### src/rtl/wb_queue.sv
// rtl/wb_queue.sv - write-back queue feeding the one-hot register bank write port
//
// Buffers up to DEPTH pending register writes {addr, data} in a circular
// buffer and retires the oldest one per cycle into the register bank.
//
// Ports:
//   clk         system clock, rising edge
//   rst         asynchronous active-low reset
//   push_valid  producer has a write to enqueue
//   push_ready  queue not full (from current count only)
//   push_addr   destination register index
//   push_data   value to write
//   stall       hold the head entry, no bank write this cycle
//   chosen      one-hot register select of the head entry while popping
//   w_en        bank write strobe
//   w_data      head entry data while popping, else 0
//   pend_addr   register index queried by decode
//   pend_hit    some valid queued entry targets pend_addr
//   count       number of valid entries
//   err         sticky error: overflow, bad address or unknown push fields
module wb_queue #(
    parameter int DEPTH = 4,
    parameter int NREGS = 8,
    parameter int AW    = 3,
    parameter int DW    = 14
) (
    input  logic                       clk,
    input  logic                       rst,
    input  logic                       push_valid,
    output logic                       push_ready,
    input  logic [AW-1:0]              push_addr,
    input  logic [DW-1:0]              push_data,
    input  logic                       stall,
    output logic [NREGS-1:0]           chosen,
    output logic                       w_en,
    output logic [DW-1:0]              w_data,
    input  logic [AW-1:0]              pend_addr,
    output logic                       pend_hit,
    output logic [$clog2(DEPTH+1)-1:0] count,
    output logic                       err
);

    localparam int PW = $clog2(DEPTH);
    localparam int CW = $clog2(DEPTH+1);
    localparam logic [AW:0]   NREGS_LIM = (AW+1)'(NREGS);
    localparam logic [CW-1:0] DEPTH_C   = CW'(DEPTH);

    logic [AW-1:0] mem_addr [DEPTH];
    logic [DW-1:0] mem_data [DEPTH];
    logic [PW-1:0] wr_ptr;
    logic [PW-1:0] rd_ptr;

    logic full;
    logic addr_ok;
    logic push_ok;
    logic pop;
    logic push_unknown;
    logic err_set;

    assign full       = (count == DEPTH_C);
    assign push_ready = ~full;
    assign addr_ok    = ({1'b0, push_addr} < NREGS_LIM);
    assign push_ok    = push_valid & ~full & addr_ok;
    assign pop        = (count != '0) & ~stall;

    // Only meaningful in a four-state simulator; hardware never sees X.
`ifdef SYNTHESIS
    assign push_unknown = 1'b0;
`else
    assign push_unknown = ((^{push_addr, push_data}) === 1'bx);
`endif

    assign err_set = push_valid & (full | ~addr_ok | push_unknown);

    // Bank write port: driven only while an entry is actually retiring.
    assign w_en   = pop;
    assign w_data = pop ? mem_data[rd_ptr] : '0;

    always_comb begin
        chosen = '0;
        if (pop) begin
            chosen[mem_addr[rd_ptr]] = 1'b1;
        end
    end

    // An entry i is valid when its distance from the read pointer (modulo
    // DEPTH) is below count; the head is included even while it pops.
    always_comb begin
        pend_hit = 1'b0;
        for (int i = 0; i < DEPTH; i++) begin
            if (({1'b0, PW'(i) - rd_ptr} < count) && (mem_addr[i] == pend_addr)) begin
                pend_hit = 1'b1;
            end
        end
    end

    always_ff @(posedge clk or negedge rst) begin
        if (!rst) begin
            wr_ptr <= '0;
            rd_ptr <= '0;
            count  <= '0;
            err    <= 1'b0;
            for (int i = 0; i < DEPTH; i++) begin
                mem_addr[i] <= '0;
                mem_data[i] <= '0;
            end
        end else begin
            if (push_ok) begin
                mem_addr[wr_ptr] <= push_addr;
                mem_data[wr_ptr] <= push_data;
                wr_ptr           <= wr_ptr + 1'b1;
            end
            if (pop) begin
                rd_ptr <= rd_ptr + 1'b1;
            end
            case ({push_ok, pop})
                2'b10:   count <= count + 1'b1;
                2'b01:   count <= count - 1'b1;
                default: count <= count;
            endcase
            if (err_set) begin
                err <= 1'b1;
            end
        end
    end

endmodule
### config.mk
export PLATFORM = asap7
export DESIGN_NAME = wb_queue
export DESIGN_NICKNAME = d
export VERILOG_FILES = /design/src/rtl/wb_queue.sv
export SDC_FILE = /design/constraint.sdc
export NUM_CORES = 1
export LEC_CHECK = 0
export ABC_AREA = 0
export BUFFER_PORTS_ARGS = -buffer_cell BUFx4_ASAP7_75t_R
export CORE_UTILIZATION = 37
export CORNER = BC
export CTS_BUF_LIST = BUFx4_ASAP7_75t_R BUFx8_ASAP7_75t_R
export DETAILED_ROUTE_END_ITERATION = 10
export PLACE_DENSITY = 0.6
export SLEW_MARGIN = 20
export SYNTH_ARGS = -nofsm -noshare
export SYNTH_HDL_FRONTEND = slang
export SYNTH_SLANG_ARGS = --single-unit
### constraint.sdc
# times in ps, capacitances in fF
create_clock -name clk -period 340 [get_ports clk]
set_input_delay 51 -clock clk [delete_from_list [all_inputs] [get_ports clk]]
set_output_delay 51 -clock clk [all_outputs]
set_load 1 [all_outputs]
[After elaboration in Yosys (flattened, before gate mapping)]
Cells that the tools add are included.
W data, S select, Z words.
Storage, ports and cells
  register bits after elaboration: 76
  latch bits: 0
  bits in writable memories: 0
  bits in read-only memories: 0
  bits of input ports: 24
  word-level logic and storage cells: 72
  memories: 0
Cells by class
  $add $sub $neg: 8
  multipliers: 0
  divide/modulo/power cells: 0
  $lt $le $gt $ge: 9
  equal/unequal tests: 7
  shift-type cells: 0
  mux-type cells: 21
  bitwise gates (word level): 7
  reductions and logical operators: 8
Operators with widths (number)
  $bwmux W56: 1
  $mux W14: 4
  $bmux W14 S2: 1
  $demux W14 S2: 1
  $bwmux W12: 1
  $eq A3 B3 Y1: 4
  $lt A2 B3 Y1: 4
  $mux W3: 3
  $mux W8: 1
  $bmux W3 S2: 1
  $demux W3 S2: 1
  $ge A3 B3 Y1 const B: 2
  $logic_and A1 B1 Y1: 6
  $not A2 Y3: 2
  $pmux W3 S2: 1
  $mux W1: 5
  $add A2 B1 Y2 const B: 2
  $lt A3 B4 Y1 const B: 1
  $sub A1 B2 Y2 const A: 2
  $sub A2 B2 Y2 const A: 2
  $add A3 B1 Y3 const B: 1
  $and A1 B1 Y1: 3
  $demux W1 S3: 1
  $eq A3 B3 Y1 const B: 1
  other kinds (8): 9

[Longest topological paths before layout]
Gate-level depths: netlist (run 1).
  word-level depth: 9
  depth in mapped cells: 8
  depth with buffers taken out: 5

[Worst setup path after synthesis (run 1)]
No wires, ideal clock.
  path type: register to output
  from: register rd_ptr[0]
  to: output w_data[10]
  arrival: 164.9 ps
  data required time: 289.0 ps
  path slack: 124.1 ps
  stages on the path, launching flop included: 7
  path buffers: 4
  path through: DFFASRHQNx1 BUFx4f BUFx3 BUFx4f BUFx2 OA211x2 OA21x2
Between the ends
  word-level cells in the longest chain between the ends: 5
RTL lines
  start, declared: RTL line 51  | logic [PW-1:0] rd_ptr;
  start signal, assigned: RTL line 114  | rd_ptr <= rd_ptr + 1'b1;
  $not A2 Y3 (not written as such): RTL line 77  | assign w_data = pop ? mem_data[rd_ptr] : '0;
  $bmux W14 S2: RTL line 77
  $mux W14 (not written as such) (2 in a row): RTL line 77
  $mux W14: RTL line 77
  end, declared: RTL line 36  | output logic [DW-1:0] w_data,
Every way passes these cells. The select of a mux whose other input is x is not followed.

[Worst setup path in the final report (run 1)]
  from: register rd_ptr[0]
  to: output w_data[5]
The elaborated chain is that of the path after synthesis.

==> results.md, run 1 <==
* F_max at between 3000 and 4000 MHz
* Number of detailed-route iterations in the first pass at 3
* Synth warnings at 1
* RSZ-0062 raised after global routing: no
* Least-Margin Pin Slew at about 200 ps
* Vias in the first global route at just under 4000
* Final hold violation count at 0
* DR DRC count at 0
* Die X at about 15 um
* Status: completed
* Area grow syn2layout at 16.5%
* Iteration-0 DRC Markers at between 90 and 100
* Pwr Density at between 20000 and 30000 mW/mm^2
* I/O pin count at between 50 and 60
* # setup viols final at 0
* Starting Density at a little under two fifths
* Tcrit/Tclk final at between 90% and 100%
* Die area at 228 sq um
* Clock skew at 2.62 ps
* Largest net degree at the start of global routing at just under 80
* Fin crit period at 321 ps
* Skew-Pair Late Insertion Delay at 47 ps
* Mapped Cells at between 400 and 500
* Peak VDD IR at 5.69 mV
* Post CTS Setup Buffer Count at 0
* Static leakage at around 0.037 uW
* Share of layout cells above drive strength 1 at between 30% and 40%
* Row count at between 40 and 50
* Sequential share of the synthesized area at a little under half
* Netlist cell types at 27
* TritonCTS clock tree: built
* DR vias at 4212
* Hold WC Path Type: input port to asynchronous set/reset pin
* Global Route Usage Sum at 6.85%
* Nets at between 500 and 600
* PortBufs at between 50 and 60
* DRT Wirelength at roughly 1.2 mm
* Setup TNS at 0 ps
* Asr flop ratio synth at 100%
* Critical path required time at 289 ps
* Sink Count at 76
* Crit Path Category: flop to output pin
* First-pass GRT wire length at 2.00 mm
* Crit path DAT at around 270 ps
* Max_cap viols at 0
* Post-Synthesis Cell Area at between 60 and 70 sq um
* Startpoint Class: flop
* DR vias/cell at ~6.4
* Core Util, Final at 43.7%
* ANT nets after route at 0
* Antenna fix cells at 0
* CTS Buffer Depth at 2
* DIE HEIGHT at around 15 um
* GPL Wtd Cong at 0.523
* Number of synthesized register bits at 76
* Critical path peak fanout at 53
* Final Max Slew Viols at 0
* Htree depth at 3
* Dpl hpwl at between 700 and 800 um
* GRT Residual Overflow at 0
* FF-to-FF setup slack at between 100 and 150 ps
* CTS buffer count at 9
* Clock Pin Slew Worst Setup and Hold Paths at about 18 ps
* CP endpoint kind: output pin
* Post-CTS sizing at 0
* Root Driver: BUFx4
* Core area at about 170 sq um
* Hold Buf Count CTS at 0
* Mean routed wirelength per cell at approximately 1.9 um
* Ys flop type: DFFASRHQNx1
* Worst slew slack as a fraction of its limit at between 30% and 40%
* Avg Synthesized Cell Area at ~0.14 sq um
==> sequential cells by signal, summed over array words and instances, names as in the netlist <==
name,cells
mem_data,56
wr_ptr,2
mem_addr,12
err,1
rd_ptr,2
count,3
==> critical path: stages, from the launching register on <==
cell,delay [ps]
DFFASRHQNx1,69
BUFx3,55
NAND2x1,25
OA211x2,22
OA21x2,16
BUFx4,17
==> synth_stat cells, types with 5 or more instances <==
library cell,instances,area [sq um]
DFFASRHQNx1,76,28.8
NOR2x1,71,6.21
AO21x1,53,4.64
INVx1,41,1.79
NAND2x1,34,2.97
OA211x2,33,3.85
AO21x2,23,2.35
XNOR2x2,18,2.89
OA21x2,17,1.74
AND2x2,14,1.22
BUFx2,13,0.948
BUFx3,7,0.612
OR3x1,7,0.612
AND3x1,5,0.437
BUFx6f,5,0.729
OAI21x1,5,0.583
OR2x2,5,0.437
==> kinds of logic after synthesis <==
logic type      count (synthesis)  share of synthesized area, %
xor+xnor                       18                          4.54
simple gates                  143                          20.2
flops                          76                          45.4
other cells                     1                        0.0689
buf+inv                        72                          8.22
compound gates                136                          21.7
==> routing by layer <==
layer | part of all wire (%) | wire, um | global-route usage, %
M2 | 42 | 518 | 15.7
M3 | 48 | 587 | 13.2
M4 | 7.8 | 96 | 2.44
M5 | 2.5 | 31 | 2.20
M6 | 0 | 0 | 0
M7 | 0 | 0 | 0
==> layout make-up <==
type                    instances  area (sq um)
clock buffers                  13          1.62
well taps                      96          2.80
fillers                       852          95.3
clock inverters                 3         0.219
inverters                      41          1.79
flip-flops and latches         76          28.8
multi-input cells             297          29.5
repair buffers                 60          6.01
tie cells                      76          3.32
==> power breakdown <==
| part | internal, uW | switching, uW | leakage (uW) | total [uW] |
|---|---|---|---|---|
| Combinational | 638 | 470 | 0.0266 | 1110 |
| Clock | 120 | 119 | 0.00144 | 239 |
| Sequential | 575 | 174 | 0.00875 | 749 |
| Total | 1330 | 763 | 0.0368 | 2090 |
==> cells in the final DEF (no fill, tap or decap), drive strengths merged <==
cell,synthesis,layout
NAND2,35,35
OR2,5,5
XNOR2,18,18
AO32,2,2
OA21,17,17
AND2,16,16
AOI21,2,2
NAND3,1,1
NOR2,71,71
DFFASRHQN,76,76
AO221,1,1
INV,41,44
OR4,3,3
AO21,76,76
AND3,5,5
BUF,31,73
OR3,7,7
TIEHI,1,76
OAI21,5,5
OA211,33,33
==> through the flow <==
| stage | std cells | worst slack, ps | hold slack (ps) | total power (uW) | instance area (sq um) |
|---|---|---|---|---|---|
| finish | 662 | 19.2 | 11.3 | 2090 | 74.0 |
| CTS | 662 | 20.7 | 19.8 | 2100 | 74.0 |
| global placement | 646 | 76.7 | 36.9 | 1850 | 72.2 |
| floorplan | 521 | 124 | 34.1 | 1720 | 66.8 |
| global route | 662 | 6.10 | 18.6 | 2180 | 74.0 |
| detailed placement | 646 | 75.0 | 37.0 | 1870 | 72.2 |
==> final timing paths <==
check	startpoint	endpoint	cells past startpoint
worst max-delay path	rd_ptr[0]$_DFFE_PN0P_	w_data[5]	5
worst min-delay path	rst	count[2]$_DFFE_PN0P_	1
worst max register to register	count[1]$_DFFE_PN0P_	mem_data[25]$_DFFE_PN0P_	5
worst min register to register	err$_DFFE_PN0P_	err$_DFFE_PN0P_	1
max in group asynchronous	rst	mem_data[26]$_DFFE_PN0P_	1
min in group clk	push_data[9]	mem_data[9]$_DFFE_PN0P_	2
Power figures use the tool's default switching activity.
==> inputs of run 2 (changes only) <==
--- a/config.mk
+++ b/config.mk
@@ -11,7 +11,7 @@
 export CORNER = BC
 export CTS_BUF_LIST = BUFx4_ASAP7_75t_R BUFx8_ASAP7_75t_R
 export DETAILED_ROUTE_END_ITERATION = 10
-export PLACE_DENSITY = 0.6
+export PLACE_DENSITY = 0.63
 export SLEW_MARGIN = 20
 export SYNTH_ARGS = -nofsm -noshare
 export SYNTH_HDL_FRONTEND = slang
==> run 2 against run 1 <==
- via count about the same
- utilization down 0.21 points
- fmax up 1.2%
- hold slack worse by 0.45 ps
- flip-flop and latch count unchanged
- critical path depth unchanged
==> results.md, run 2 (synthesis results as in run 1) <==
* Status: completed
* Critical path peak fanout at between 50 and 60
* I/O pin count at 53
* Sink Count at 76
* Htree depth at 3
* Post-route insts no fill at approximately 660
* # setup viols final at 0
* Peak VDD IR at 5.85 mV
* Setup TNS at 0 ps
* RSZ-0062 raised after global routing: no
* Most flops, register: mem_data
* Share of layout cells above drive strength 1 at between 30% and 40%
* DR vias/cell at between 6 and 7
* CTS buffer count at 9
* Skew-Pair Late Insertion Delay at about 47 ps
* Global Route Usage Sum at 6.68%
* DR vias at 4211
* CTS Buffer Depth at 2
* Mean routed wirelength per cell at about 1.8 um
* Nets at about 580
* DRT Wirelength at between 1 and 1.5 mm
* Number of detailed-route iterations in the first pass at 4
* Crit path DAT at 266 ps
* Pwr Density at 28100 mW/mm^2
* Crit path capture: w_data[10]
* PortBufs at 52
* DIE HEIGHT at 15.1 um
* GRT Residual Overflow at 0
* Fin crit period at between 300 and 400 ps
* DP Area at between 70 and 80 sq um
* Vias in the first global route at slightly below 4000
* Row count at 48
* Post CTS Setup Buffer Count at 0
* Dpl hpwl at between 700 and 800 um
* Hold Buf Count CTS at 0
* GPL Wtd Cong at about 0.53
* Clock skew at around 2.3 ps
* Final hold violation count at 0
* Max_cap viols at 0
* Hold WC Path Type: input port to asynchronous set/reset pin
* Core area at around 170 sq um
* Starting Density at 37.5%
* Die area at 228 sq um
* Cell count after placement at about 640
* Largest net degree at the start of global routing at 77
* First-pass GRT wire length at 1.95 mm
* Most frequent cells in the layout: DFFASRHQNx1 (76), TIEHIx1 (76), NOR2x1 (71)
* ANT nets after route at 0
* Biggest regs: mem_data (56), mem_addr (12), count (3)
* Total power at about 2100 uW
* Startpoint Class: flop
* Worst r2r dst: mem_addr[11]$_DFFE_PN0P_
* Antenna fix cells at 0
* Iteration-0 DRC Markers at between 70 and 80
* Final Max Slew Viols at 0
* Setup crit start: rd_ptr[0]$_DFFE_PN0P_
* Root Driver: BUFx4
* Area grow syn2layout at 16.0%
* Max reg flops at between 50 and 60
* FF-to-FF setup slack at 116 ps
* Least-Margin Pin Slew at a little over 200 ps
* Crit Path Category: flop to output pin
* DR DRC count at 0
* F_max at about 3200 MHz
* Post-CTS sizing at 0
* Worst flop-to-flop path startpoint: count[1]$_DFFE_PN0P_
* Die X at between 15 and 20 um
* Reg2reg path depth at 5
* Static leakage at between 0.03 and 0.04 uW
* Design area at 73.7 sq um
* Critical path required time at around 290 ps
* Tcrit/Tclk final at 93.2%
* Worst slew slack as a fraction of its limit at between 30% and 40%
* TritonCTS clock tree: built
* Clock Pin Slew Worst Setup and Hold Paths at 18 ps
* CP endpoint kind: output pin
-- run 2: per-stage QoR --
| step | hold WS, ps | utilization (%) | worst slack, ps |
|---|---|---|---|
| 2_1_floorplan | 34.1 | - | 124 |
| 3_3_place_gp | 36.9 | 42.5 | 83.9 |
| 3_5_place_dp | 37.4 | 42.5 | 81.6 |
| 4_1_cts | 19.7 | 43.5 | 27.4 |
| 5_1_grt | 10.5 | 43.5 | 10.7 |
| 6_report | 10.9 | 43.5 | 23.0 |
-- run 2: routing by layer --
metal	routed length, um	part of all wire [%]	vias to the layer above	global-route usage (%)
M7	0	0	-	0
M6	0	0	0	0
M5	25	2.1	0	1.59
M4	90	7.4	30	2.49
M3	591	49	210	13.0
M2	509	42	2361	15.5
M1	-	-	1610	-
-- run 2: power by group --
group,switching (uW),leakage [uW],internal [uW],total (uW)
clock,127,0.00130,98.5,226
sequential,177,0.00875,574,751
combinational,465,0.0265,632,1100
-- run 2: area by class of cell --
class | instances | area [sq um]
well taps | 96 | 2.80
multi-input cells | 297 | 29.5
inverters | 41 | 1.79
repair buffers | 57 | 5.80
fillers | 884 | 95.7
clock inverters | 5 | 0.423
flip-flops and latches | 76 | 28.8
clock buffers | 11 | 1.27
tie cells | 76 | 3.32
-- run 2: worst max-delay path, cell delays in order, from the launching register on --
cell         delay (ps)
DFFASRHQNx1          83
BUFx6f               45
NAND2x1              21
OA211x2              22
OA21x2               16
BUFx4                17
-- run 2: worst min path at each step --
stage | startpoint | depth (start not counted) | slack (ps) | to
floorplan | rst | 0 | 34 | count[0]$_DFFE_PN0P_
global placement | err$_DFFE_PN0P_ | 1 | 37 | err$_DFFE_PN0P_
detailed placement | err$_DFFE_PN0P_ | 1 | 37 | err$_DFFE_PN0P_
CTS | push_data[8] | 2 | 20 | mem_data[8]$_DFFE_PN0P_
global route | rst | 1 | 11 | err$_DFFE_PN0P_
finish | rst | 1 | 11 | err$_DFFE_PN0P_
==> inputs of run 3 (changes only) <==
--- a/config.mk
+++ b/config.mk
@@ -7,10 +7,13 @@
 export LEC_CHECK = 0
 export ABC_AREA = 0
 export BUFFER_PORTS_ARGS = -buffer_cell BUFx4_ASAP7_75t_R
+export CAP_MARGIN = 10
 export CORE_UTILIZATION = 37
 export CORNER = BC
 export CTS_BUF_LIST = BUFx4_ASAP7_75t_R BUFx8_ASAP7_75t_R
 export DETAILED_ROUTE_END_ITERATION = 10
+export HOLD_SLACK_MARGIN = 3.0
+export MAX_ROUTING_LAYER = M5
 export PLACE_DENSITY = 0.63
 export SLEW_MARGIN = 20
 export SYNTH_ARGS = -nofsm -noshare
==> run 3 against run 2 <==
- hold slack improved by 0.89 ps
- sequential power hardly changed
- clock power about the same
- clock skew rose by 0.19 ps
- register-to-register slack barely moved
- routed wire length is 0.33% higher
- largest power group unchanged
==> results.md, run 3 (synthesis results as in run 1) <==
* Vias in the first global route at ~4000
* Critical path peak fanout at 57
* Critical path required time at around 290 ps
* Most frequent cells in the layout: DFFASRHQNx1 (76), TIEHIx1 (76), NOR2x1 (71)
* Max Used Layer: M5
* Static leakage at 0.0365 uW
* DIE HEIGHT at around 15 um
* Sink Count at 76
* Peak VDD IR at approximately 6.3 mV
* Post-CTS sizing at 0
* Hold Buf Count CTS at 0
* Post CTS Setup Buffer Count at 0
* M4 routed wirelength at around 77 um
* CTS buffer count at 9
* M2 wire length at approximately 530 um
* DR vias/cell at approximately 6.3
* Max_cap viols at 0
* Nets at roughly 580
* Core area at around 170 sq um
* DRT Wirelength at between 1 and 1.5 mm
* Startpoint Class: flop
* Crit path cell chain: BUFx6f, NAND2x1, OA211x2, OA21x2, BUFx4
* Mean routed wirelength per cell at 1.85 um
* Crit path DAT at roughly 270 ps
* RSZ-0062 raised after global routing: no
* Critical path's slowest cell: DFFASRHQNx1
* Global Route Usage Sum at 8.81%
* GRT Residual Overflow at 0
* GPL Wtd Cong at around 0.56
* Skew-Pair Late Insertion Delay at roughly 47 ps
* Pwr Density at 28100 mW/mm^2
* Root Driver: BUFx4
* Worst slew slack as a fraction of its limit at between 30% and 40%
* Htree depth at 3
* Biggest regs: mem_data (56), mem_addr (12), count (3)
* First-pass GRT wire length at 1.98 mm
* Die area at about 230 sq um
* Clock Pin Slew Worst Setup and Hold Paths at 17 ps
* Starting Density at between 30 and 40%
* TritonCTS clock tree: built
* Area grow syn2layout at 15.9%
* Least-Margin Pin Slew at a little over 200 ps
* Post-route insts no fill at 659
* CTS Buffer Depth at 2
* Crit Path Category: flop to output pin
* ANT nets after route at 0
* Share of layout cells above drive strength 1 at between 30% and 40%
* Number of detailed-route iterations in the first pass at 3
* CP endpoint kind: output pin
* Max reg flops at 56
* PortBufs at 52
* CP max stage delay at 83 ps
* Hold WC Path Type: input port to asynchronous set/reset pin
* # setup viols final at 0
* Largest net degree at the start of global routing at 77
* Dpl hpwl at a little under 800 um
* Setup TNS at 0 ps
* Antenna fix cells at 0
* DR vias at roughly 4100
* Final Max Slew Viols at 0
* Row count at 48
* Status: completed
* Iteration-0 DRC Markers at between 100 and 150
* Fin crit period at approximately 320 ps
* Clock skew at around 2.5 ps
* Die X at ~15 um
* Most flops, register: mem_data
* Cell count after placement at 643
* F_max at between 3000 and 4000 MHz
* Tcrit/Tclk final at between 90% and 100%
* WL M3 at between 500 and 600 um
* I/O pin count at 53
* Final hold violation count at 0
* DR DRC count at 0
[run 3: changes by cell type in the layout (fill, tap and decap cells not counted)]
| cell | change |
|---|---|
| BUFx4 | +3 |
| BUFx8 | -1 |
| INVx2 | -2 |
| INVx3 | +1 |
| INVx4 | +1 |
| INVx5 | -2 |
[run 3: critical path, delay by kind of cell (launching register included)]
kind	cells	cell delay [ps]
AO/OA/AOI/OAI	2	38
buffers and inverters	2	61
AND/OR/NAND/NOR	1	21
flip-flops	1	83
[run 3: final cells by class]
cell class	instances	area, sq um
timing repair buffer	57	5.80
sequential	76	28.8
inverter	41	1.79
tap	96	2.80
clock buffer	13	1.40
multi-input combinational	297	29.5
tie	76	3.32
clock inverter	3	0.262
fill	867	95.7
[run 3: layer usage]
metal	global-route usage (%)	vias up
M1	-	1610
M2	16.3	2334
M3	13.1	170
M4	2.22	26
M5	1.50	0
M6	-	0
M7	-	-
[run 3: final timing paths]
path                       slack, ps  cells past startpoint                        to                   from
max                               21                      5                 w_data[8]  rd_ptr[0]$_DFFE_PN0P_
min                               12                      1           err$_DFFE_PN0P_                    rst
max reg2reg                      115                      5  mem_data[42]$_DFFE_PN0P_   count[1]$_DFFE_PN0P_
min reg2reg                       37                      1           err$_DFFE_PN0P_        err$_DFFE_PN0P_
max in group asynchronous        266                      1  mem_data[11]$_DFFE_PN0P_                    rst
min in group clk                  21                      2   mem_data[2]$_DFFE_PN0P_           push_data[2]
[run 3: where the power goes]
group,switching (uW),internal (uW)
combinational,465,632
sequential,177,574
clock,120,103
total,762,1310
[run 3: through the flow]
step / instance area, sq um / worst slack, ps / util [%] / power (uW) / hold slack [ps]
finish: 73.6 / 20.8 / 43.5 / 2070 / 11.8
global route: 73.6 / 17.3 / 43.5 / 2150 / 18.7
CTS: 73.6 / 28.4 / 43.5 / 2080 / 20.0
detailed placement: 72.0 / 82.0 / 42.5 / 1860 / 37.2
global placement: 72.0 / 83.9 / 42.5 / 1850 / 36.9
floorplan: 66.8 / 124 / - / 1720 / 34.1
